Note: the PDK is modified. The flow below ran on IHP SG13G2 with a modified .lib file, in which the cells' delays, pin capacitances and power were randomly rescaled. The results are therefore not those of the original IHP SG13G2. The other PDK files (.lef, .gds, wire RC) are unchanged.

File: config.mk
export PLATFORM = ihp-sg13g2
export DESIGN_NAME = pc_fetch_sequencer_flat
export DESIGN_NICKNAME = d
export VERILOG_FILES = /design/src/rtl/pc_fetch_sequencer_if.sv /design/src/rtl/pc_fetch_sequencer.sv /design/src/flat_wrapper.sv
export SDC_FILE = /design/constraint.sdc
export NUM_CORES = 1
export LEC_CHECK = 0
export BUFFER_PORTS_ARGS = -buffer_cell sg13g2_buf_4
export CAP_MARGIN = 40
export CORE_MARGIN = 20
export CORE_UTILIZATION = 52
export CTS_BUF_LIST = sg13g2_buf_4
export CTS_CLUSTER_SIZE = 4
export DETAILED_ROUTE_END_ITERATION = 16
export LIB_FILES = /design/modified/sg13g2_stdcell_typ_1p20V_25C.lib
export PLACE_DENSITY = 0.84
export SLEW_MARGIN = 20
export SYNTH_ARGS = -nofsm -noshare
export SYNTH_HDL_FRONTEND = slang
export SYNTH_SLANG_ARGS = --single-unit
File: constraint.sdc
create_clock -name clk -period 2 [get_ports clk]
set_input_delay 0.1 -clock clk [delete_from_list [all_inputs] [get_ports clk]]
set_output_delay 0.1 -clock clk [all_outputs]
set_load 0.01 [all_outputs]
File: src/rtl/pc_fetch_sequencer_if.sv
// Fetch sequencer bus: decode-side controls, shared adder, imem handshake, decode outputs.
// Latency: none, pure wiring bundle.
// Backpressure: stall and imem_ack travel here; the modports fix who drives what.
interface pc_fetch_sequencer_if;
    // decode-side control
    logic        stall;
    logic        jump;
    logic [15:0] jump_target;
    logic        branch_taken;
    logic [15:0] branch_offset;

    // shared PC-plus-immediate adder
    logic [15:0] adder_a;
    logic [15:0] adder_b;
    logic [15:0] adder_sum;

    // instruction memory handshake
    logic        imem_req;
    logic [15:0] imem_addr;
    logic        imem_ack;
    logic [15:0] imem_data;

    // to decode
    logic        instr_valid;
    logic [15:0] instr;
    logic [15:0] instr_pc;
    logic        flush;

    // the sequencer side
    modport master (
        input  stall, jump, jump_target, branch_taken, branch_offset,
        input  adder_sum, imem_ack, imem_data,
        output adder_a, adder_b, imem_req, imem_addr,
        output instr_valid, instr, instr_pc, flush
    );

    // memory / decode / adder environment side
    modport slave (
        output stall, jump, jump_target, branch_taken, branch_offset,
        output adder_sum, imem_ack, imem_data,
        input  adder_a, adder_b, imem_req, imem_addr,
        input  instr_valid, instr, instr_pc, flush
    );
endinterface

File: src/rtl/pc_fetch_sequencer.sv
// Program counter owner: sequences imem fetches, applies jump/branch redirects, drops stale fetches.
// Latency: instruction presented one cycle after imem_req && imem_ack; flush one cycle after a redirect.
// Backpressure: stall only blocks launching a request; an issued request holds req/addr until ack.
module pc_fetch_sequencer #(
    parameter logic [15:0] RESET_VECTOR = 16'h0000
) (
    input  logic                    clk,
    input  logic                    reset,
    pc_fetch_sequencer_if.master    bus
);

    typedef enum logic [1:0] {
        BOOT  = 2'd0,
        FETCH = 2'd1,
        WAIT  = 2'd2,
        DRAIN = 2'd3
    } state_t;

    state_t      state_q, state_d;
    logic [15:0] pc_q, pc_d;
    logic [15:0] stale_q, stale_d;
    logic [15:0] instr_q, instr_d;
    logic [15:0] instr_pc_q, instr_pc_d;
    logic        instr_valid_q, instr_valid_d;
    logic        flush_q, flush_d;

    logic        req;
    logic        xfer;
    logic        redirect;
    logic [15:0] target;

    // Request qualifier: reset kills an outstanding request in the same cycle so a late ack is ignored.
    always_comb begin
        req = 1'b0;
        case (state_q)
            FETCH:       req = !bus.stall;
            WAIT, DRAIN: req = 1'b1;
            default:     req = 1'b0;
        endcase
        if (reset) begin
            req = 1'b0;
        end
    end

    assign xfer     = req && bus.imem_ack;
    assign redirect = (state_q != BOOT) && (bus.jump || bus.branch_taken);
    // jump outranks branch; branch target comes from the shared adder (instr_pc + offset)
    assign target   = bus.jump ? bus.jump_target : bus.adder_sum;

    // Next-state and datapath updates for the fetch FSM.
    always_comb begin
        state_d       = state_q;
        pc_d          = pc_q;
        stale_d       = stale_q;
        instr_d       = instr_q;
        instr_pc_d    = instr_pc_q;
        instr_valid_d = 1'b0;
        flush_d       = 1'b0;

        case (state_q)
            BOOT: begin
                state_d = FETCH;
            end
            FETCH, WAIT: begin
                if (redirect) begin
                    // any word acked this cycle is stale; an unacked request must still be drained
                    pc_d    = target;
                    flush_d = 1'b1;
                    if (req && !bus.imem_ack) begin
                        state_d = DRAIN;
                        stale_d = pc_q;
                    end else begin
                        state_d = FETCH;
                    end
                end else if (xfer) begin
                    instr_valid_d = 1'b1;
                    instr_d       = bus.imem_data;
                    instr_pc_d    = pc_q;
                    pc_d          = pc_q + 16'd1;
                    state_d       = FETCH;
                end else if (req) begin
                    state_d = WAIT;
                end else begin
                    state_d = FETCH;
                end
            end
            DRAIN: begin
                // old address stays on the bus; a new redirect only retargets pc
                if (redirect) begin
                    pc_d    = target;
                    flush_d = 1'b1;
                end
                if (bus.imem_ack) begin
                    state_d = FETCH;
                end
            end
            default: begin
                state_d = BOOT;
            end
        endcase
    end

    // State and datapath registers with synchronous reset.
    always_ff @(posedge clk) begin
        if (reset) begin
            state_q       <= BOOT;
            pc_q          <= RESET_VECTOR;
            stale_q       <= RESET_VECTOR;
            instr_q       <= 16'h0000;
            instr_pc_q    <= 16'h0000;
            instr_valid_q <= 1'b0;
            flush_q       <= 1'b0;
        end else begin
            state_q       <= state_d;
            pc_q          <= pc_d;
            stale_q       <= stale_d;
            instr_q       <= instr_d;
            instr_pc_q    <= instr_pc_d;
            instr_valid_q <= instr_valid_d;
            flush_q       <= flush_d;
        end
    end

    assign bus.imem_req    = req;
    assign bus.imem_addr   = (state_q == DRAIN) ? stale_q : pc_q;
    assign bus.adder_a     = instr_pc_q;
    assign bus.adder_b     = bus.branch_offset;
    assign bus.instr_valid = instr_valid_q;
    assign bus.instr       = instr_q;
    assign bus.instr_pc    = instr_pc_q;
    assign bus.flush       = flush_q;

endmodule
File: src/flat_wrapper.sv
// flat-port wrapper written by rule: the top's interface ports become plain ports
module pc_fetch_sequencer_flat 
#(
    parameter logic [15:0] RESET_VECTOR = 16'h0000
)
  (clk, reset, bus_stall, bus_jump, bus_jump_target, bus_branch_taken, bus_branch_offset, bus_adder_sum, bus_imem_ack, bus_imem_data, bus_adder_a, bus_adder_b, bus_imem_req, bus_imem_addr, bus_instr_valid, bus_instr, bus_instr_pc, bus_flush);
  pc_fetch_sequencer_if bus_i ();
  input  logic clk;
  input  logic reset;
  input wire logic [$bits(bus_i.stall)-1:0] bus_stall;
  input wire logic [$bits(bus_i.jump)-1:0] bus_jump;
  input wire logic [$bits(bus_i.jump_target)-1:0] bus_jump_target;
  input wire logic [$bits(bus_i.branch_taken)-1:0] bus_branch_taken;
  input wire logic [$bits(bus_i.branch_offset)-1:0] bus_branch_offset;
  input wire logic [$bits(bus_i.adder_sum)-1:0] bus_adder_sum;
  input wire logic [$bits(bus_i.imem_ack)-1:0] bus_imem_ack;
  input wire logic [$bits(bus_i.imem_data)-1:0] bus_imem_data;
  output wire logic [$bits(bus_i.adder_a)-1:0] bus_adder_a;
  output wire logic [$bits(bus_i.adder_b)-1:0] bus_adder_b;
  output wire logic [$bits(bus_i.imem_req)-1:0] bus_imem_req;
  output wire logic [$bits(bus_i.imem_addr)-1:0] bus_imem_addr;
  output wire logic [$bits(bus_i.instr_valid)-1:0] bus_instr_valid;
  output wire logic [$bits(bus_i.instr)-1:0] bus_instr;
  output wire logic [$bits(bus_i.instr_pc)-1:0] bus_instr_pc;
  output wire logic [$bits(bus_i.flush)-1:0] bus_flush;
  assign bus_i.stall = bus_stall;
  assign bus_i.jump = bus_jump;
  assign bus_i.jump_target = bus_jump_target;
  assign bus_i.branch_taken = bus_branch_taken;
  assign bus_i.branch_offset = bus_branch_offset;
  assign bus_i.adder_sum = bus_adder_sum;
  assign bus_i.imem_ack = bus_imem_ack;
  assign bus_i.imem_data = bus_imem_data;
  assign bus_adder_a = bus_i.adder_a;
  assign bus_adder_b = bus_i.adder_b;
  assign bus_imem_req = bus_i.imem_req;
  assign bus_imem_addr = bus_i.imem_addr;
  assign bus_instr_valid = bus_i.instr_valid;
  assign bus_instr = bus_i.instr;
  assign bus_instr_pc = bus_i.instr_pc;
  assign bus_flush = bus_i.flush;
  pc_fetch_sequencer #(.RESET_VECTOR(RESET_VECTOR)) u_core (.clk(clk), .reset(reset), .bus(bus_i));
endmodule
File: ihp-sg13g2_excerpts/config.mk
# From ihp-sg13g2/config.mk (excerpt)
# The design's config.mk overrides what is set with ?=.
export DONT_USE_CELLS += \
sg13g2_lgcp_1 \
sg13g2_sighold \
sg13g2_slgcp_1 \
sg13g2_dfrbp_2
export IO_PLACER_V ?= Metal2
export IO_PLACER_H ?= Metal3
export CORE_MARGIN ?= 17.5
export PLACE_DENSITY ?= 0.65
export MIN_ROUTING_LAYER    ?= Metal2
export MAX_ROUTING_LAYER    ?= Metal5
File: ihp-sg13g2_excerpts/tech.lef
# From ihp-sg13g2/lef/sg13g2_tech.lef (excerpt)
LAYER Metal2
  TYPE ROUTING ;
  DIRECTION VERTICAL ;
  PITCH 0.48 ;
  WIDTH 0.20 ;
END Metal2
LAYER Metal3
  TYPE ROUTING ;
  DIRECTION HORIZONTAL ;
  PITCH 0.42 ;
  WIDTH 0.20 ;
END Metal3
LAYER Metal4
  TYPE ROUTING ;
  DIRECTION VERTICAL ;
  PITCH 0.48 ;
  WIDTH 0.20 ;
END Metal4
LAYER Metal5
  TYPE ROUTING ;
  DIRECTION HORIZONTAL ;
  PITCH 0.42 ;
  WIDTH 0.20 ;
END Metal5
# From ihp-sg13g2/lef/sg13g2_stdcell.lef (excerpt)
SITE CoreSite
  CLASS CORE ;
  SIZE 0.48 BY 3.78 ;
END CoreSite
File: ihp-sg13g2_excerpts/setRC.tcl
# From ihp-sg13g2/setRC.tcl (excerpt)
# kohm/um and pF/um, for estimates until the routed wires are extracted.
set_layer_rc -layer Metal2 -resistance 2.53519E-03 -capacitance 1.69121E-04
set_layer_rc -layer Metal3 -resistance 1.54329E-03 -capacitance 1.82832E-04
set_layer_rc -layer Metal4 -resistance 6.31424E-04 -capacitance 1.66454E-04
set_layer_rc -layer Metal5 -resistance 6.84051E-04 -capacitance 8.57431E-05
set_wire_rc -signal -resistance 2.07259E-03 -capacitance 1.73072E-04
set_wire_rc -clock -resistance 2.48603E-03 -capacitance 1.44812E-04
File: ihp-sg13g2_excerpts/modified/cells.lib
/* modified .lib: these are not the original PDK's values */
/* An excerpt, not the whole library; the values are the modified ones that the flow read. Cells:
   for some kinds of gate, the type with the most total area after synthesis (run 1). It also covers
   part of the worst setup path after synthesis (run 1). Some of that path's arcs have their delay
   table, with only the index points near the path's slews and loads. Where several tables fit an
   arc's edges, the slowest sets its delay; tables that set no delay on this path are left out.
   Further tables are examples, with their first few index points only. Everything else is left out.
   */
/* /design/modified/sg13g2_stdcell_typ_1p20V_25C.lib (modified) */
library (sg13g2_stdcell_typ_1p20V_25C) {
  delay_model : table_lookup;
  capacitive_load_unit (1,pf);
  leakage_power_unit : "1pW";
  time_unit : "1ns";
  voltage_unit : "1V";
  nom_voltage : 1.2;
  power_lut_template (POWER_7x7ds1) {
    variable_1 : input_transition_time;
    variable_2 : total_output_net_capacitance;
  }
  lu_table_template (TIMING_DELAY_7x7ds1) {
    variable_1 : input_net_transition;
    variable_2 : total_output_net_capacitance;
  }
  power_lut_template (passive_POWER_7x1ds1) {
    variable_1 : input_transition_time;
  }
  cell (sg13g2_a21o_2) {
    area : 14.5152;
    pin (X) {
      direction : "output";
      function : "((A1*A2)+B1)";
      max_capacitance : 0.6;
      timing () {
        related_pin : "B1";
        timing_sense : positive_unate;
        timing_type : combinational;
        when : "(A1 * !A2)";
        cell_fall (TIMING_DELAY_7x7ds1) {
          index_1 ("0.0186, 0.0966, 0.174, 0.3294");
          index_2 ("0.001, 0.0468");
          values ( \
            "0.172456, 0.287549", \
            "0.223412, 0.338999", \
            "0.265502, 0.382835", \
            "0.331138, 0.45296" \
          );
        }
      }
    }
    pin (A1) {
      direction : "input";
      capacitance : 0.00315962;
      rise_capacitance : 0.00312246;
      fall_capacitance : 0.00319678;
    }
    pin (A2) {
      direction : "input";
      capacitance : 0.00315269;
      rise_capacitance : 0.0031822;
      fall_capacitance : 0.00312319;
    }
    pin (B1) {
      direction : "input";
      capacitance : 0.0029959;
      rise_capacitance : 0.00304684;
      fall_capacitance : 0.00294495;
    }
  }
  cell (sg13g2_a21oi_1) {
    area : 9.072;
    cell_leakage_power : 84.713;
    pin (Y) {
      direction : "output";
      function : "!((A1*A2)+B1)";
      max_capacitance : 0.3;
      timing () {
        related_pin : "A2";
        timing_sense : negative_unate;
        timing_type : combinational;
        cell_fall (TIMING_DELAY_7x7ds1) {
          index_1 ("0.0966, 0.174");
          index_2 ("0.001, 0.0234");
          values ( \
            "0.108063, 0.261619", \
            "0.136269, 0.309805" \
          );
        }
      }
      internal_power () {
        related_pin : "B1";
        rise_power (POWER_7x7ds1) {
          index_1 ("0.0186, 0.0966");
          index_2 ("0.001, 0.0234, 0.039");
          values ( \
            "0.00233707, 0.00280336, 0.00276035", \
            "0.00227512, 0.00254401, 0.00259406" \
          );
        }
      }
    }
    pin (A1) {
      direction : "input";
      capacitance : 0.00328517;
      rise_capacitance : 0.00325465;
      fall_capacitance : 0.00331569;
    }
    pin (A2) {
      direction : "input";
      capacitance : 0.00332394;
      rise_capacitance : 0.00337444;
      fall_capacitance : 0.00327344;
    }
    pin (B1) {
      direction : "input";
      capacitance : 0.00313734;
      rise_capacitance : 0.00321419;
      fall_capacitance : 0.00306049;
    }
  }
  cell (sg13g2_a221oi_1) {
    area : 14.5152;
    pin (Y) {
      direction : "output";
      function : "!((A1*A2)+(B1*B2)+C1)";
      max_capacitance : 0.3;
      timing () {
        related_pin : "A2";
        timing_sense : negative_unate;
        timing_type : combinational;
        when : "(A1 * B1 * !B2 * !C1)";
        cell_rise (TIMING_DELAY_7x7ds1) {
          index_1 ("0.0186, 0.0966");
          index_2 ("0.001, 0.0234");
          values ( \
            "0.176745, 0.474236", \
            "0.221843, 0.521206" \
          );
        }
      }
    }
    pin (A1) {
      direction : "input";
      capacitance : 0.00323354;
      rise_capacitance : 0.00320596;
      fall_capacitance : 0.00326112;
    }
    pin (A2) {
      direction : "input";
      capacitance : 0.00327269;
      rise_capacitance : 0.00332533;
      fall_capacitance : 0.00322007;
    }
    pin (B1) {
      direction : "input";
      capacitance : 0.00318774;
      rise_capacitance : 0.00317867;
      fall_capacitance : 0.00319681;
    }
    pin (B2) {
      direction : "input";
      capacitance : 0.00329244;
      rise_capacitance : 0.00336292;
      fall_capacitance : 0.00322197;
    }
    pin (C1) {
      direction : "input";
      capacitance : 0.00311293;
      rise_capacitance : 0.00319737;
      fall_capacitance : 0.00302849;
    }
  }
  cell (sg13g2_and2_1) {
    area : 9.072;
    cell_leakage_power : 92.1987;
    pin (X) {
      direction : "output";
      function : "(A*B)";
      max_capacitance : 0.3;
      timing () {
        related_pin : "A";
        timing_sense : positive_unate;
        timing_type : combinational;
        cell_rise (TIMING_DELAY_7x7ds1) {
          index_1 ("0.0186, 0.0966");
          index_2 ("0.001, 0.0234, 0.039");
          values ( \
            "0.0682864, 0.139134, 0.184149", \
            "0.101442, 0.173292, 0.218228" \
          );
        }
      }
    }
    pin (A) {
      direction : "input";
      capacitance : 0.00335618;
      rise_capacitance : 0.00335857;
      fall_capacitance : 0.00335378;
    }
    pin (B) {
      direction : "input";
      capacitance : 0.00334768;
      rise_capacitance : 0.00341814;
      fall_capacitance : 0.00327722;
    }
  }
  cell (sg13g2_buf_1) {
    area : 7.2576;
    cell_leakage_power : 78.3251;
    pin (X) {
      direction : "output";
      function : "A";
      max_capacitance : 0.3;
    }
    pin (A) {
      direction : "input";
      capacitance : 0.00323665;
      rise_capacitance : 0.0032786;
      fall_capacitance : 0.00319469;
    }
  }
  cell (sg13g2_buf_8) {
    area : 23.5872;
    pin (X) {
      direction : "output";
      function : "A";
      max_capacitance : 2.4;
      timing () {
        related_pin : "A";
        timing_sense : positive_unate;
        timing_type : combinational;
        cell_fall (TIMING_DELAY_7x7ds1) {
          index_1 ("0.0186, 0.0966");
          index_2 ("0.001, 0.1872");
          values ( \
            "0.0781706, 0.159444", \
            "0.124246, 0.207019" \
          );
        }
      }
    }
    pin (A) {
      direction : "input";
      capacitance : 0.0122491;
      rise_capacitance : 0.0124537;
      fall_capacitance : 0.0120445;
    }
  }
  cell (sg13g2_dfrbpq_1) {
    area : 48.9888;
    cell_leakage_power : 219.522;
    pin (Q) {
      direction : "output";
      function : "IQ";
      max_capacitance : 0.3;
      timing () {
        related_pin : "CLK";
        timing_sense : non_unate;
        timing_type : rising_edge;
        cell_rise (TIMING_DELAY_7x7ds1) {
          index_1 ("0.0186, 0.0966");
          index_2 ("0.0234, 0.039");
          values ( \
            "0.292454, 0.349631", \
            "0.342807, 0.400137" \
          );
        }
      }
    }
    pin (CLK) {
      direction : "input";
      capacitance : 0.00268659;
      rise_capacitance : 0.00288027;
      fall_capacitance : 0.00246063;
      internal_power () {
        rise_power (passive_POWER_7x1ds1) {
          index_1 ("0.0186, 0.0966, 0.174");
          values ( \
            "0.00773276, 0.00746235, 0.00748083" \
          );
        }
      }
    }
    pin (D) {
      direction : "input";
      capacitance : 0.00137703;
      rise_capacitance : 0.00136724;
      fall_capacitance : 0.00138683;
    }
    pin (RESET_B) {
      direction : "input";
      capacitance : 0.00493406;
      rise_capacitance : 0.00494369;
      fall_capacitance : 0.00492603;
    }
    ff (IQ,IQN) {
      clear : "RESET_B'";
      clocked_on : "CLK";
      next_state : "D";
    }
  }
  cell (sg13g2_inv_1) {
    area : 5.4432;
    cell_leakage_power : 22.0511;
    pin (Y) {
      direction : "output";
      function : "!(A)";
      max_capacitance : 0.3;
      timing () {
        related_pin : "A";
        timing_sense : negative_unate;
        timing_type : combinational;
        cell_rise (TIMING_DELAY_7x7ds1) {
          index_1 ("0.0186, 0.0966, 0.174");
          index_2 ("0.001, 0.0234, 0.039");
          values ( \
            "0.0222099, 0.0916887, 0.138388", \
            "0.0430201, 0.137569, 0.186129", \
            "0.053416, 0.173912, 0.228136" \
          );
        }
      }
    }
    pin (A) {
      direction : "input";
      capacitance : 0.00298215;
      rise_capacitance : 0.00303597;
      fall_capacitance : 0.00292834;
    }
  }
  cell (sg13g2_mux2_1) {
    area : 18.144;
    cell_leakage_power : 105.926;
    pin (X) {
      direction : "output";
      function : "(!S*A0)+(S*A1)";
      max_capacitance : 0.3;
      timing () {
        related_pin : "A0";
        timing_sense : positive_unate;
        timing_type : combinational;
        cell_rise (TIMING_DELAY_7x7ds1) {
          index_1 ("0.0186, 0.0966");
          index_2 ("0.001, 0.0234, 0.039");
          values ( \
            "0.117421, 0.222382, 0.288357", \
            "0.170204, 0.27566, 0.341778" \
          );
        }
      }
    }
    pin (A0) {
      direction : "input";
      capacitance : 0.00305861;
      rise_capacitance : 0.00310531;
      fall_capacitance : 0.00301189;
    }
    pin (A1) {
      direction : "input";
      capacitance : 0.00317307;
      rise_capacitance : 0.00321959;
      fall_capacitance : 0.00312655;
    }
    pin (S) {
      direction : "input";
      capacitance : 0.00555534;
      rise_capacitance : 0.00560625;
      fall_capacitance : 0.00550443;
    }
  }
  cell (sg13g2_nand2_1) {
    area : 7.2576;
    cell_leakage_power : 33.3107;
    pin (Y) {
      direction : "output";
      function : "!(A*B)";
      max_capacitance : 0.3;
      timing () {
        related_pin : "A";
        timing_sense : negative_unate;
        timing_type : combinational;
        cell_rise (TIMING_DELAY_7x7ds1) {
          index_1 ("0.0186, 0.0966, 0.174");
          index_2 ("0.001, 0.0234, 0.039");
          values ( \
            "0.0209006, 0.0799115, 0.119688", \
            "0.0402092, 0.119152, 0.160348", \
            "0.049845, 0.150243, 0.196359" \
          );
        }
      }
      internal_power () {
        related_pin : "B";
        rise_power (POWER_7x7ds1) {
          index_1 ("0.0186, 0.0966, 0.174");
          index_2 ("0.001, 0.0234");
          values ( \
            "0.00201406, 0.00216639", \
            "0.00185655, 0.00202584", \
            "0.00197667, 0.00196217" \
          );
        }
      }
    }
    pin (A) {
      direction : "input";
      capacitance : 0.00274163;
      rise_capacitance : 0.00278126;
      fall_capacitance : 0.00270201;
    }
    pin (B) {
      direction : "input";
      capacitance : 0.00282921;
      rise_capacitance : 0.00294123;
      fall_capacitance : 0.00271719;
    }
  }
  cell (sg13g2_nor2_1) {
    area : 7.2576;
    cell_leakage_power : 32.3402;
    pin (Y) {
      direction : "output";
      function : "!(A+B)";
      max_capacitance : 0.3;
    }
    pin (A) {
      direction : "input";
      capacitance : 0.00297987;
      rise_capacitance : 0.00295194;
      fall_capacitance : 0.0030078;
    }
    pin (B) {
      direction : "input";
      capacitance : 0.00286068;
      rise_capacitance : 0.00293291;
      fall_capacitance : 0.00278843;
    }
  }
  cell (sg13g2_nor2_2) {
    area : 10.8864;
    pin (Y) {
      direction : "output";
      function : "!(A+B)";
      max_capacitance : 0.3;
      timing () {
        related_pin : "A";
        timing_sense : negative_unate;
        timing_type : combinational;
        cell_fall (TIMING_DELAY_7x7ds1) {
          index_1 ("0.0966, 0.174");
          index_2 ("0.001, 0.0234, 0.039");
          values ( \
            "0.0738237, 0.138869, 0.171672", \
            "0.0952642, 0.18088, 0.222095" \
          );
        }
      }
    }
    pin (A) {
      direction : "input";
      capacitance : 0.00568725;
      rise_capacitance : 0.00564245;
      fall_capacitance : 0.00573206;
    }
    pin (B) {
      direction : "input";
      capacitance : 0.00549223;
      rise_capacitance : 0.0056361;
      fall_capacitance : 0.00534836;
    }
  }
  cell (sg13g2_o21ai_1) {
    area : 9.072;
    cell_leakage_power : 87.3816;
    pin (Y) {
      direction : "output";
      function : "!((A1+A2)*B1)";
      max_capacitance : 0.3;
      timing () {
        related_pin : "A1";
        timing_sense : negative_unate;
        timing_type : combinational;
        cell_rise (TIMING_DELAY_7x7ds1) {
          index_1 ("0.0186, 0.0966");
          index_2 ("0.001, 0.0234");
          values ( \
            "0.0614942, 0.205737", \
            "0.0877204, 0.235549" \
          );
        }
      }
    }
    pin (A1) {
      direction : "input";
      capacitance : 0.00316926;
      rise_capacitance : 0.00325633;
      fall_capacitance : 0.00308218;
    }
    pin (A2) {
      direction : "input";
      capacitance : 0.00314016;
      rise_capacitance : 0.00331589;
      fall_capacitance : 0.00296444;
    }
    pin (B1) {
      direction : "input";
      capacitance : 0.00301705;
      rise_capacitance : 0.00310164;
      fall_capacitance : 0.00293246;
    }
  }
  cell (sg13g2_or2_1) {
    area : 9.072;
    cell_leakage_power : 82.7244;
    pin (X) {
      direction : "output";
      function : "(A+B)";
      max_capacitance : 0.3;
    }
    pin (A) {
      direction : "input";
      capacitance : 0.00246875;
      rise_capacitance : 0.0024593;
      fall_capacitance : 0.00247819;
    }
    pin (B) {
      direction : "input";
      capacitance : 0.00229712;
      rise_capacitance : 0.00234896;
      fall_capacitance : 0.00224527;
    }
  }
  cell (sg13g2_or2_2) {
    area : 10.8864;
    pin (X) {
      direction : "output";
      function : "(A+B)";
      max_capacitance : 0.6;
      timing () {
        related_pin : "B";
        timing_sense : positive_unate;
        timing_type : combinational;
        cell_fall (TIMING_DELAY_7x7ds1) {
          index_1 ("0.0186, 0.0966, 0.174");
          index_2 ("0.001, 0.0468, 0.078");
          values ( \
            "0.167914, 0.283391, 0.33856", \
            "0.218382, 0.334219, 0.389844", \
            "0.259477, 0.377395, 0.43338" \
          );
        }
      }
    }
    pin (A) {
      direction : "input";
      capacitance : 0.00245609;
      rise_capacitance : 0.00244437;
      fall_capacitance : 0.00246782;
    }
    pin (B) {
      direction : "input";
      capacitance : 0.00228363;
      rise_capacitance : 0.00233603;
      fall_capacitance : 0.00223122;
    }
  }
  cell (sg13g2_tiehi) {
    area : 7.2576;
    cell_leakage_power : 31.9364;
    pin (L_HI) {
      direction : "output";
      function : "1";
    }
  }
}
(results with the modified .lib)
== The excerpt's cells in the synthesized netlist (run 1) ==
{| class="wikitable"
|+ Cells by type
! cell !! number !! area (µm²)
|-
| dfrbpq_1 || 68 || 3331.2
|-
| nand2_1 || 107 || 776.6
|-
| a21oi_1 || 66 || 598.8
|-
| buf_1 || 47 || 341.1
|-
| mux2_1 || 18 || 326.6
|-
| o21ai_1 || 20 || 181.4
|-
| nor2_1 || 21 || 152.4
|-
| buf_8 || 4 || 94.3
|-
| and2_1 || 7 || 63.5
|-
| a221oi_1 || 3 || 43.5
|-
| nor2_2 || 3 || 32.7
|-
| inv_1 || 4 || 21.8
|-
| or2_1 || 2 || 18.1
|-
| a21o_2 || 1 || 14.5
|-
| or2_2 || 1 || 10.9
|-
| tiehi || 1 || 7.3
|-
| other types (19) || 87 || 990.4
|-
| all cells || 460 || 7005.1
|}

== Worst setup path after synthesis (run 1), arc by arc ==
OpenSTA, ideal clock, no wires.

* Path type: register to register
* Clock arrival at the launching flip-flop: 0.0000 ns

{| class="wikitable"
|+ Arcs
! cell !! arc !! edge in and out !! input transition (ns) !! load capacitance (pF) !! cell delay (ns) !! arrival at the output (ns)
|-
| dfrbpq_1 || CLK to Q || rise to rise || 0.0000 || 0.0236 || 0.2812 || 0.2812
|-
| nor2_2 || A to Y || rise to fall || 0.1372 || 0.0290 || 0.1742 || 0.4554
|-
| a21o_2 || B1 to X || fall to fall || 0.1201 || 0.0136 || 0.2682 || 0.7237
|-
| or2_2 || B to X || fall to fall || 0.0711 || 0.0120 || 0.2298 || 0.9534
|-
| buf_8 || A to X || fall to fall || 0.0690 || 0.0243 || 0.1182 || 1.0717
|-
| a221oi_1 || A2 to Y || fall to rise || 0.0327 || 0.0034 || 0.2164 || 1.2881
|-
| a21oi_1 || A2 to Y || rise to fall || 0.1669 || 0.0014 || 0.1366 || 1.4248
|}

* Arrival time: 1.4248 ns
* Required time: 1.8174 ns
* Setup slack: 0.3926 ns

(results with the modified .lib)
==> results by group, run 1 <==
Outcome
  • Run status: finished with violations
  • Failing checks: max-fanout violations

Power
  • Internal: 0.00184 W
  • Clock share of power: 30.4%
  • Max IR drop VDD: 3490 µV
  • Leakage Power: 149 nW
  • Pwr dens: 244 nW/µm²
  • Sw power: 0.000530 W
  • Comb power frac: 13.4%
  • Switch share: 22.4%
  • Share of power burned in registers: 56.2%

Synthesis
  • Syn Inst Count: 460
  • Syn avg cell area: 15.2 µm²
  • Synth area leader: dfrbpq_1
  • Largest cells by area after synthesis: dfrbpq_1 (48%), nand2_1 (11%), a21oi_1 (8.5%), buf_1 (4.9%), mux2_1 (4.7%)
  • Post-synthesis sequential area ratio: 47.6%
  • Post-Syn Area: 7010 µm²
  • Post-synth cell types: 35
  • Commonest cells in the netlist: nand2_1 (107), dfrbpq_1 (68), a21oi_1 (66)
  • Register bit total from synthesis: 68
  • Yosys warnings: 1
  • Top_reg_cell synth: dfrbpq_1
  • Most frequent cell after synthesis: nand2_1
  • Synth top area share: 47.6%

Drt
  • Detailed Route Iter0 Violations: 259
  • Wire length on Metal2: 8.63 mm
  • Post-detailed-route wirelength per cell: 24.5 µm
  • DR vias: 3,759
  • Residual DRC: 0
  • Metal3 routed WL: 7.23 mm
  • Final ANT Viol Nets: 0
  • Drt first pass iters: 4
  • Routed Wire Length: 16.7 mm
  • Vias per cell: 5.52
  • DR WL Metal4: 776 µm

STA
  • Clock skew: 0.0103 ns
  • Tcrit/Tclk final: 92.4%
  • Slew @ Worst Pin: 0.564 ns
  • Slew HR: 77.5%
  • Max-slew violation count: 0
  • Endpoints failing hold: 0
  • Max-fanout violation count: 1
  • Setup violations, final: 0
  • Crit path time final: 1.85 ns
  • Final setup TNS: 0 ns
  • RSZ-0062 raised after global routing: no
  • Max Fclk: 541 MHz

Clocking
  • Reg clk slew, reported paths: 0.06 ns
  • H-tree Lvls: 4
  • CTS buffer count: 17
  • CTS tree: built
  • Clock Path Buffers: 2
  • Clock latency on the worst-skew pair: 0.40 ns
  • Cell chosen for the clock root: buf_4
  • Post-CTS Setup Bufs: 0
  • CTS Sinks: 68

Floorplan
  • Die width: 156 µm
  • # IOs: 153
  • Placement Rows: 29
  • Starting density of the core: 55.2%
  • Die Height: 156 µm
  • Tap cells: 0
  • Die area: 24,400 µm²
  • Core Area: 12,700 µm²

Cells and area
  • Final Instance Area: 9680 µm²
  • Layout area overhead: 38.2%
  • Fin nets: 741
  • Share of cells above drive strength 1: 25.6%
  • ANT cells: 0

Global route
  • GRT overflow: 0
  • Vias in the first global route: 3,874
  • Largest net degree at the start of global routing: 17
  • Antenna violations before repair: 0
  • Gr usage total: 9.49%
  • First-pass GRT wire length: 26.0 mm

Job
  • Max-cap violations: 0

Placed design
  • Placer Congestion: 0.552
  • I/O Buffers: 120
  • Area after DPL: 9070 µm²
  • Final HPWL DP: 13.2 mm

Critical path
  • CP required: 1.90 ns
  • Critical path's top delay family: buffers and inverters
  • Crit. End Element: output pin
  • Worst R2R Start: u_core.state_q[0]
  • WP buf/inv: 3
  • Critical Path AT: 1.75 ns
  • Worst Setup Start Kind: flip-flop
  • Critical path class: reg -> out
  • Slowest stage delay, CP: 0.34 ns
  • Worst Reg2Reg Path Length in Cells: 6
  • CP max FO: 7
  • FF-to-FF setup slack: 0.20 ns
  • Slowest cell on crit path: dfrbpq_1
  • Cell chain of the critical path: nand2_2, buf_2, buf_1, mux2_1, buf_4
  • RR Endpoint: u_core.stale_q[10]

Min path
  • Endpoint of the worst hold-timing path: u_core.pc_q[1]
  • Type of the most critical hold path: in -> reg
  • Hold Crit Depth: 4
  • Worst Hold Launch: bus_adder_sum[1]
worst max-delay path by stage:
stage                            from                 to  slack, ns  depth (start not counted)
global placement             bus_jump    u_core.pc_q[12]       0.28                          8
global route        u_core.state_q[0]  bus_imem_addr[15]      0.008                          5
detailed placement           bus_jump    u_core.pc_q[12]       0.12                          8
CTS                 u_core.state_q[1]  bus_imem_addr[15]       0.03                          5
floorplan           u_core.state_q[1]    u_core.pc_q[15]       0.39                          6
finish              u_core.state_q[0]  bus_imem_addr[15]       0.15                          5
tightest hold or removal path, stage by stage:
cell,delay (ns)
buf_4,0.07
a22oi_1,0.09
or2_1,0.15
a21oi_2,0.08
metrics by stage:
step	setup WS, ns	total power, W	hold slack (ns)	util (%)	instances
final	0.152	0.00237	0.147	76.4	681
after global routing	0.00758	0.00247	0.120	76.4	681
after CTS	0.0304	0.00237	0.130	76.3	681
after detailed placement	0.115	0.00164	0.200	71.5	634
after global placement	0.280	0.00163	0.200	71.5	634
after floorplan	0.393	0.00151	0.175	-	527
cell type report:
type                       count  area, µm²
inverter                       6       36.3
clock inverter                12       65.3
timing repair buffer         186       2440
clock buffer                  17        247
sequential                    68       3330
fill                         557       3000
multi-input combinational    324       3070
tie                           68        494
timing repair:
item                                   CTS  global route
setup endpoints to repair                8            11
endpoints found under the hold margin   19             0
resized for setup                        2             2
hold buffers                            18             0
power by group through the flow:
| stage | logic [W] | registers, W | clock network [W] |
|---|---|---|---|
| finish | 0.000316 | 0.00133 | 0.000720 |
| global route | 0.000342 | 0.00133 | 0.000794 |
| CTS | 0.000312 | 0.00133 | 0.000730 |
| detailed placement | 0.000286 | 0.00135 | 0 |
| global placement | 0.000279 | 0.00135 | 0 |
| floorplan | 0.000166 | 0.00134 | 0 |
kinds of logic (layout without fill, tap and decap cells):
| logic type | count (synthesis) | count (layout) | synth area share [%] |
|---|---|---|---|
| buffers and inverters | 67 | 221 | 8.57 |
| multiplexers | 18 | 18 | 4.66 |
| other | 1 | 68 | 0.104 |
| AO/OA/AOI/OAI | 114 | 114 | 16.4 |
| AND/OR/NAND/NOR | 192 | 192 | 22.7 |
| flip-flops | 68 | 68 | 47.6 |
cells in the final DEF, fill, tap and decap left out, types with 2 or more instances in the layout:
cell type,instances
dlygate4sd3_1,18
nor2_2,3
tiehi,68
a221oi_1,3
buf_1,38
a22oi_1,8
nand2_1,106
and2_1,7
nor3_1,12
nor2b_1,13
inv_1,16
nand4_1,4
nor2_1,21
a21oi_2,13
nand3_1,5
nand2b_1,4
dfrbpq_1,67
buf_4,141
buf_2,5
nor4_2,2
a21o_1,3
mux2_1,18
inv_2,2
o21ai_1,20
nor4_1,5
or2_1,2
a21oi_1,66
per-layer routing:
layer   global-route usage, %  up-vias  share of wire [%]
Metal1                      -     1946                  -
Metal2                   25.1     1692                 52
Metal3                   14.1      119                 43
Metal4                  0.114        2                4.7
Metal5                      0        -              0.090
sequential cells by signal (all words and copies together) (netlist names):
register / flops
u_core.bus.adder_a: 16
u_core.bus.instr: 16
u_core.pc_q: 16
u_core.stale_q: 16
u_core.state_q: 2
u_core.bus.flush: 1
u_core.bus.instr_valid: 1
(Power assumes the default switching activity.)
==> run 2: changes to the inputs <==
--- a/config.mk
+++ b/config.mk
@@ -5,6 +5,7 @@
 export SDC_FILE = /design/constraint.sdc
 export NUM_CORES = 1
 export LEC_CHECK = 0
+export ABC_CLOCK_PERIOD_IN_PS = 1800
 export BUFFER_PORTS_ARGS = -buffer_cell sg13g2_buf_4
 export CAP_MARGIN = 40
 export CORE_MARGIN = 20
==> constraint.sdc (replaced) <==
create_clock -name clk -period 1.8 [get_ports clk]
set_input_delay 0.09 -clock clk [delete_from_list [all_inputs] [get_ports clk]]
set_output_delay 0.09 -clock clk [all_outputs]
set_load 0.01 [all_outputs]
(results with the modified .lib)
==> results by group, run 2 (synthesis gave the netlist of run 1 again) <==
Outcome
  • Run status: finished with violations
  • Failing checks: max-fanout violations

Drt
  • DR WL Metal4: 868 µm
  • Wire length on Metal2: 8.96 mm
  • Metal3 routed WL: 7.06 mm
  • Vias per cell: 5.58
  • Residual DRC: 0
  • Max layer used: Metal5
  • Post-detailed-route wirelength per cell: 24.7 µm
  • DR vias: 3,831
  • Final ANT Viol Nets: 0
  • Detailed Route Iter0 Violations: 261
  • Routed Wire Length: 17.0 mm
  • Drt first pass iters: 4

STA
  • Slew HR: 84.5%
  • Max-slew violation count: 0
  • Clock skew: 0.00852 ns
  • Setup violations, final: 0
  • Minimum hold slack: 0.0741 ns
  • Max Fclk: 574 MHz
  • Slew @ Worst Pin: 0.389 ns
  • Tcrit/Tclk final: 96.7%
  • Endpoints failing hold: 0
  • Final setup TNS: 0 ns
  • Max-fanout violation count: 1
  • Crit path time final: 1.74 ns

Critical path
  • Slowest stage delay, CP: 0.39 ns
  • Critical path's top delay family: simple AND/OR/NAND/NOR gates
  • Slowest cell on crit path: dfrbpq_1
  • CP required: 2.03 ns
  • WP buf/inv: 1
  • CP max FO: 8
  • Worst Setup Start Kind: flip-flop
  • Most common cell on crit path: nor3_1
  • Critical path class: reg -> reg
  • Critical Path AT: 1.97 ns
  • Crit. End Element: flip-flop
  • Cell chain of the critical path: nand4_1, buf_4, nor4_1, nor2_1, nor3_1, nor3_1

Clocking
  • Cell chosen for the clock root: buf_4
  • CTS Sinks: 68
  • Reg clk slew, reported paths: 0.06 ns
  • H-tree Lvls: 4
  • Clock Path Buffers: 2
  • CTS buffer count: 17
  • Clock latency on the worst-skew pair: 0.40 ns
  • CTS tree: built

Global route
  • Gr usage total: 9.51%
  • First-pass GRT wire length: 26.0 mm
  • Vias in the first global route: 3,853
  • GRT overflow: 0
  • Largest net degree at the start of global routing: 17
  • Antenna violations before repair: 0

Floorplan
  • Die area: 24,400 µm²
  • # IOs: 153
  • Die Height: 156 µm
  • Starting density of the core: 55.2%
  • Die width: 156 µm
  • Tap cells: 0
  • Core Area: 12,700 µm²
  • Placement Rows: 29

Cells and area
  • Fin nets: 746
  • Layout area overhead: 38.6%
  • Commonest non-fill, non-tap cell in the layout: buf_4
  • Fillcell total: 529
  • Most frequent cells in the layout: buf_4 (140), nand2_1 (106), tiehi (68)
  • Final Instance Area: 9710 µm²
  • Non-filler cells, final: 686
  • ANT cells: 0
  • Share of cells above drive strength 1: 25.5%

Power
  • Max IR drop VDD: 4510 µV
  • Pwr dens: 271 nW/µm²
  • Leakage Power: 151 nW

Job
  • Max-cap violations: 0

Placed design
  • Final HPWL DP: 13.2 mm
  • Placed insts: 636
  • I/O Buffers: 120
  • Placer Congestion: 0.548
  • Area after DPL: 9060 µm²

Min path
  • Type of the most critical hold path: in -> reg
[run 2: cell count changes in the layout (fill, tap and decap cells not counted), sizes merged]
cell         before  now
dlygate4sd3      18   17
buf             185  191
[run 2: path summary, 6_finish.rpt]
path	startpoint	endpoint	slack, ns	cells after the start
min	reset	u_core.pc_q[1]	0.07	3
min reg2reg	u_core.stale_q[15]	u_core.stale_q[15]	0.41	2
max	u_core.pc_q[1]	u_core.pc_q[10]	0.06	6
max reg2reg	u_core.pc_q[1]	u_core.pc_q[10]	0.06	6
[run 2: area by class of cell]
type | instances | area, µm² | area share [%]
inverters | 6 | 36.3 | 0.374
multi-input cells | 324 | 3070 | 31.6
clock buffers | 17 | 247 | 2.54
tie cells | 68 | 494 | 5.08
repair buffers | 191 | 2460 | 25.3
clock inverters | 12 | 65.3 | 0.673
flip-flops and latches | 68 | 3330 | 34.4
[run 2: per-layer routing]
metal	vias to the layer above	track usage, %
Metal3	162	13.7
Metal2	1701	25.6
Metal5	-	0
Metal4	7	0.152
Metal1	1961	-
[run 2: per-stage QoR]
step                      setup slack [ns]  total power (W)  utilization [%]
after CTS                          0.00993          0.00264             76.2
after detailed placement            0.0462          0.00182             71.4
after floorplan                      0.193          0.00168                -
after global routing               -0.0160          0.00274             76.5
after global placement              0.0491          0.00181             71.4
final                               0.0591          0.00263             76.5
[run 2: power breakdown]
group / switching [W] / internal, W / total, W
clock network: 0.000392 / 0.000405 / 0.000797
logic: 0.000165 / 0.000186 / 0.000351
registers: 0.0000292 / 0.00145 / 0.00148
total: 0.000586 / 0.00204 / 0.00263
[run 2: repair_timing]
| item | 4_1_cts | 5_1_grt |
|---|---|---|
| hold endpoints to repair | 17 | 0 |
| setup endpoints to repair | 13 | 32 |
| pin swaps | 0 | 4 |
| setup buffers | 0 | 4 |
| hold buffers | 17 | 0 |
| gates resized for setup | 6 | 2 |
[run 2: worst register-to-register path: cells and delay by family (launching register included)]
kind	cells	stage delay, ns
flip-flops	1	0.39
buffers and inverters	1	0.16
AND/OR/NAND/NOR	5	1.03
==> run 3: changes to the inputs <==
--- a/config.mk
+++ b/config.mk
@@ -8,7 +8,7 @@
 export ABC_CLOCK_PERIOD_IN_PS = 1800
 export BUFFER_PORTS_ARGS = -buffer_cell sg13g2_buf_4
 export CAP_MARGIN = 40
-export CORE_MARGIN = 20
+export CORE_MARGIN = 22
 export CORE_UTILIZATION = 52
 export CTS_BUF_LIST = sg13g2_buf_4
 export CTS_CLUSTER_SIZE = 4
(results with the modified .lib)
==> results by group, run 3 (synthesis gave the netlist of run 1 again) <==
Floorplan
  • # IOs: 153
  • Core Area: 13,100 µm²
  • Placement Rows: 30
  • Die Height: 160 µm
  • Tap cells: 0
  • Die area: 25,600 µm²
  • Starting density of the core: 53.4%
  • Die width: 160 µm

Clocking
  • Clock latency on the worst-skew pair: 0.40 ns
  • CTS tree: built
  • Reg clk slew, reported paths: 0.06 ns
  • H-tree Lvls: 4
  • CTS Sinks: 68
  • Clock Path Buffers: 2
  • Cell chosen for the clock root: buf_4
  • CTS buffer count: 17

Global route
  • Antenna violations before repair: 0
  • Vias in the first global route: 3,815
  • Gr usage total: 9.20%
  • Largest net degree at the start of global routing: 17
  • GRT overflow: 0
  • First-pass GRT wire length: 26.7 mm

Critical path
  • CP required: 1.71 ns
  • Critical Path AT: 1.60 ns
  • Crit. End Element: output pin
  • CP max FO: 8
  • Critical path class: reg -> out
  • Worst Setup Start Kind: flip-flop

STA
  • Clock skew: 0.00584 ns
  • Max Fclk: 593 MHz
  • Tcrit/Tclk final: 93.6%
  • Slew HR: 86.3%
  • Setup violations, final: 0
  • Crit path time final: 1.69 ns
  • Max-slew violation count: 0
  • Slew @ Worst Pin: 0.343 ns
  • RSZ-0062 raised after global routing: no
  • Final setup TNS: 0 ns
  • Endpoints failing hold: 0
  • Max-fanout violation count: 1

Cells and area
  • Share of cells above drive strength 1: 25.9%
  • ANT cells: 0
  • Fillcell total: 597
  • Commonest non-fill, non-tap cell in the layout: buf_4
  • Layout area overhead: 38.8%
  • Fin nets: 747
  • Most frequent cells in the layout: buf_4 (141), nand2_1 (106), tiehi (68)
  • Util after Layout: 74.1%

Drt
  • Drt first pass iters: 4
  • Detailed Route Iter0 Violations: 213
  • Routed Wire Length: 17.3 mm
  • DR vias: 3,845
  • Vias per cell: 5.60
  • Residual DRC: 0
  • Final ANT Viol Nets: 0
  • Post-detailed-route wirelength per cell: 25.1 µm

Outcome
  • Failing checks: max-fanout violations
  • Run status: finished with violations

Placed design
  • Placer Congestion: 0.555
  • Final HPWL DP: 13.8 mm
  • I/O Buffers: 120

Power
  • Pwr dens: 270 nW/µm²
  • Leakage Power: 161 nW
  • Max IR drop VDD: 4120 µV

Job
  • Max-cap violations: 0

Min path
  • Type of the most critical hold path: in -> reg
-- run 3: cell types whose count changed in the layout (fill, tap and decap cells not counted), sizes merged --
cell  change
buf       +1
-- run 3: cell type report --
class                           count  area [µm²]  share of cell area, %
Multi-Input combinational cell    324        3070                   31.6
Inverter                            6        36.3                  0.373
Clock inverter                     12        65.3                  0.672
Sequential cell                    68        3330                   34.3
Clock buffer                       17         247                   2.54
Timing Repair Buffer              192        2480                   25.5
Tie cell                           68         494                   5.07
-- run 3: worst max-delay path: stages (launching register included) --
cell and delay (ns):
dfrbpq_2 0.30, nand2_2 0.08, buf_1 0.17, buf_4 0.21, mux2_1 0.30, buf_4 0.13
-- run 3: worst paths after layout --
kind / from / slack [ns] / to / cells past startpoint
min: bus_jump_target[2] / 0.17 / u_core.pc_q[2] / 5
max: u_core.state_q[1] / 0.11 / bus_imem_addr[11] / 5
max reg2reg: u_core.state_q[1] / 0.12 / u_core.stale_q[15] / 7
min reg2reg: u_core.stale_q[3] / 0.41 / u_core.stale_q[3] / 2
-- run 3: repair_timing --
item | in CTS | in global routing
hold buffers | 17 | 0
hold endpoints to repair | 17 | 0
gates resized for setup | 4 | 5
setup buffers | 0 | 2
pin swaps | 0 | 2
setup endpoints to repair | 15 | 33
-- run 3: metal layers --
| layer | GRT usage (%) | wire, µm | up-vias |
|---|---|---|---|
| Metal1 | - | - | 1962 |
| Metal2 | 25.1 | 9570 | 1773 |
| Metal3 | 13.0 | 7010 | 110 |
| Metal4 | 0.195 | 669 | 0 |
| Metal5 | 0 | 0 | - |
-- run 3: through the flow --
step	power [W]	std cells	cell area, µm²	setup WS, ns	hold slack, ns
floorplan	0.00168	527	7490	0.193	0.165
global placement	0.00181	639	9080	0.141	0.180
detailed placement	0.00182	639	9080	0.0912	0.180
CTS	0.00263	685	9680	0.0137	0.165
global route	0.00273	687	9730	0.0142	0.180
finish	0.00263	687	9730	0.114	0.174
-- run 3: where the power goes --
part	total [W]	internal (W)	switching (W)
Combinational	0.000351	0.000186	0.000165
Sequential	0.00148	0.00145	0.0000290
Clock	0.000796	0.000405	0.000391
Total	0.00263	0.00204	0.000585
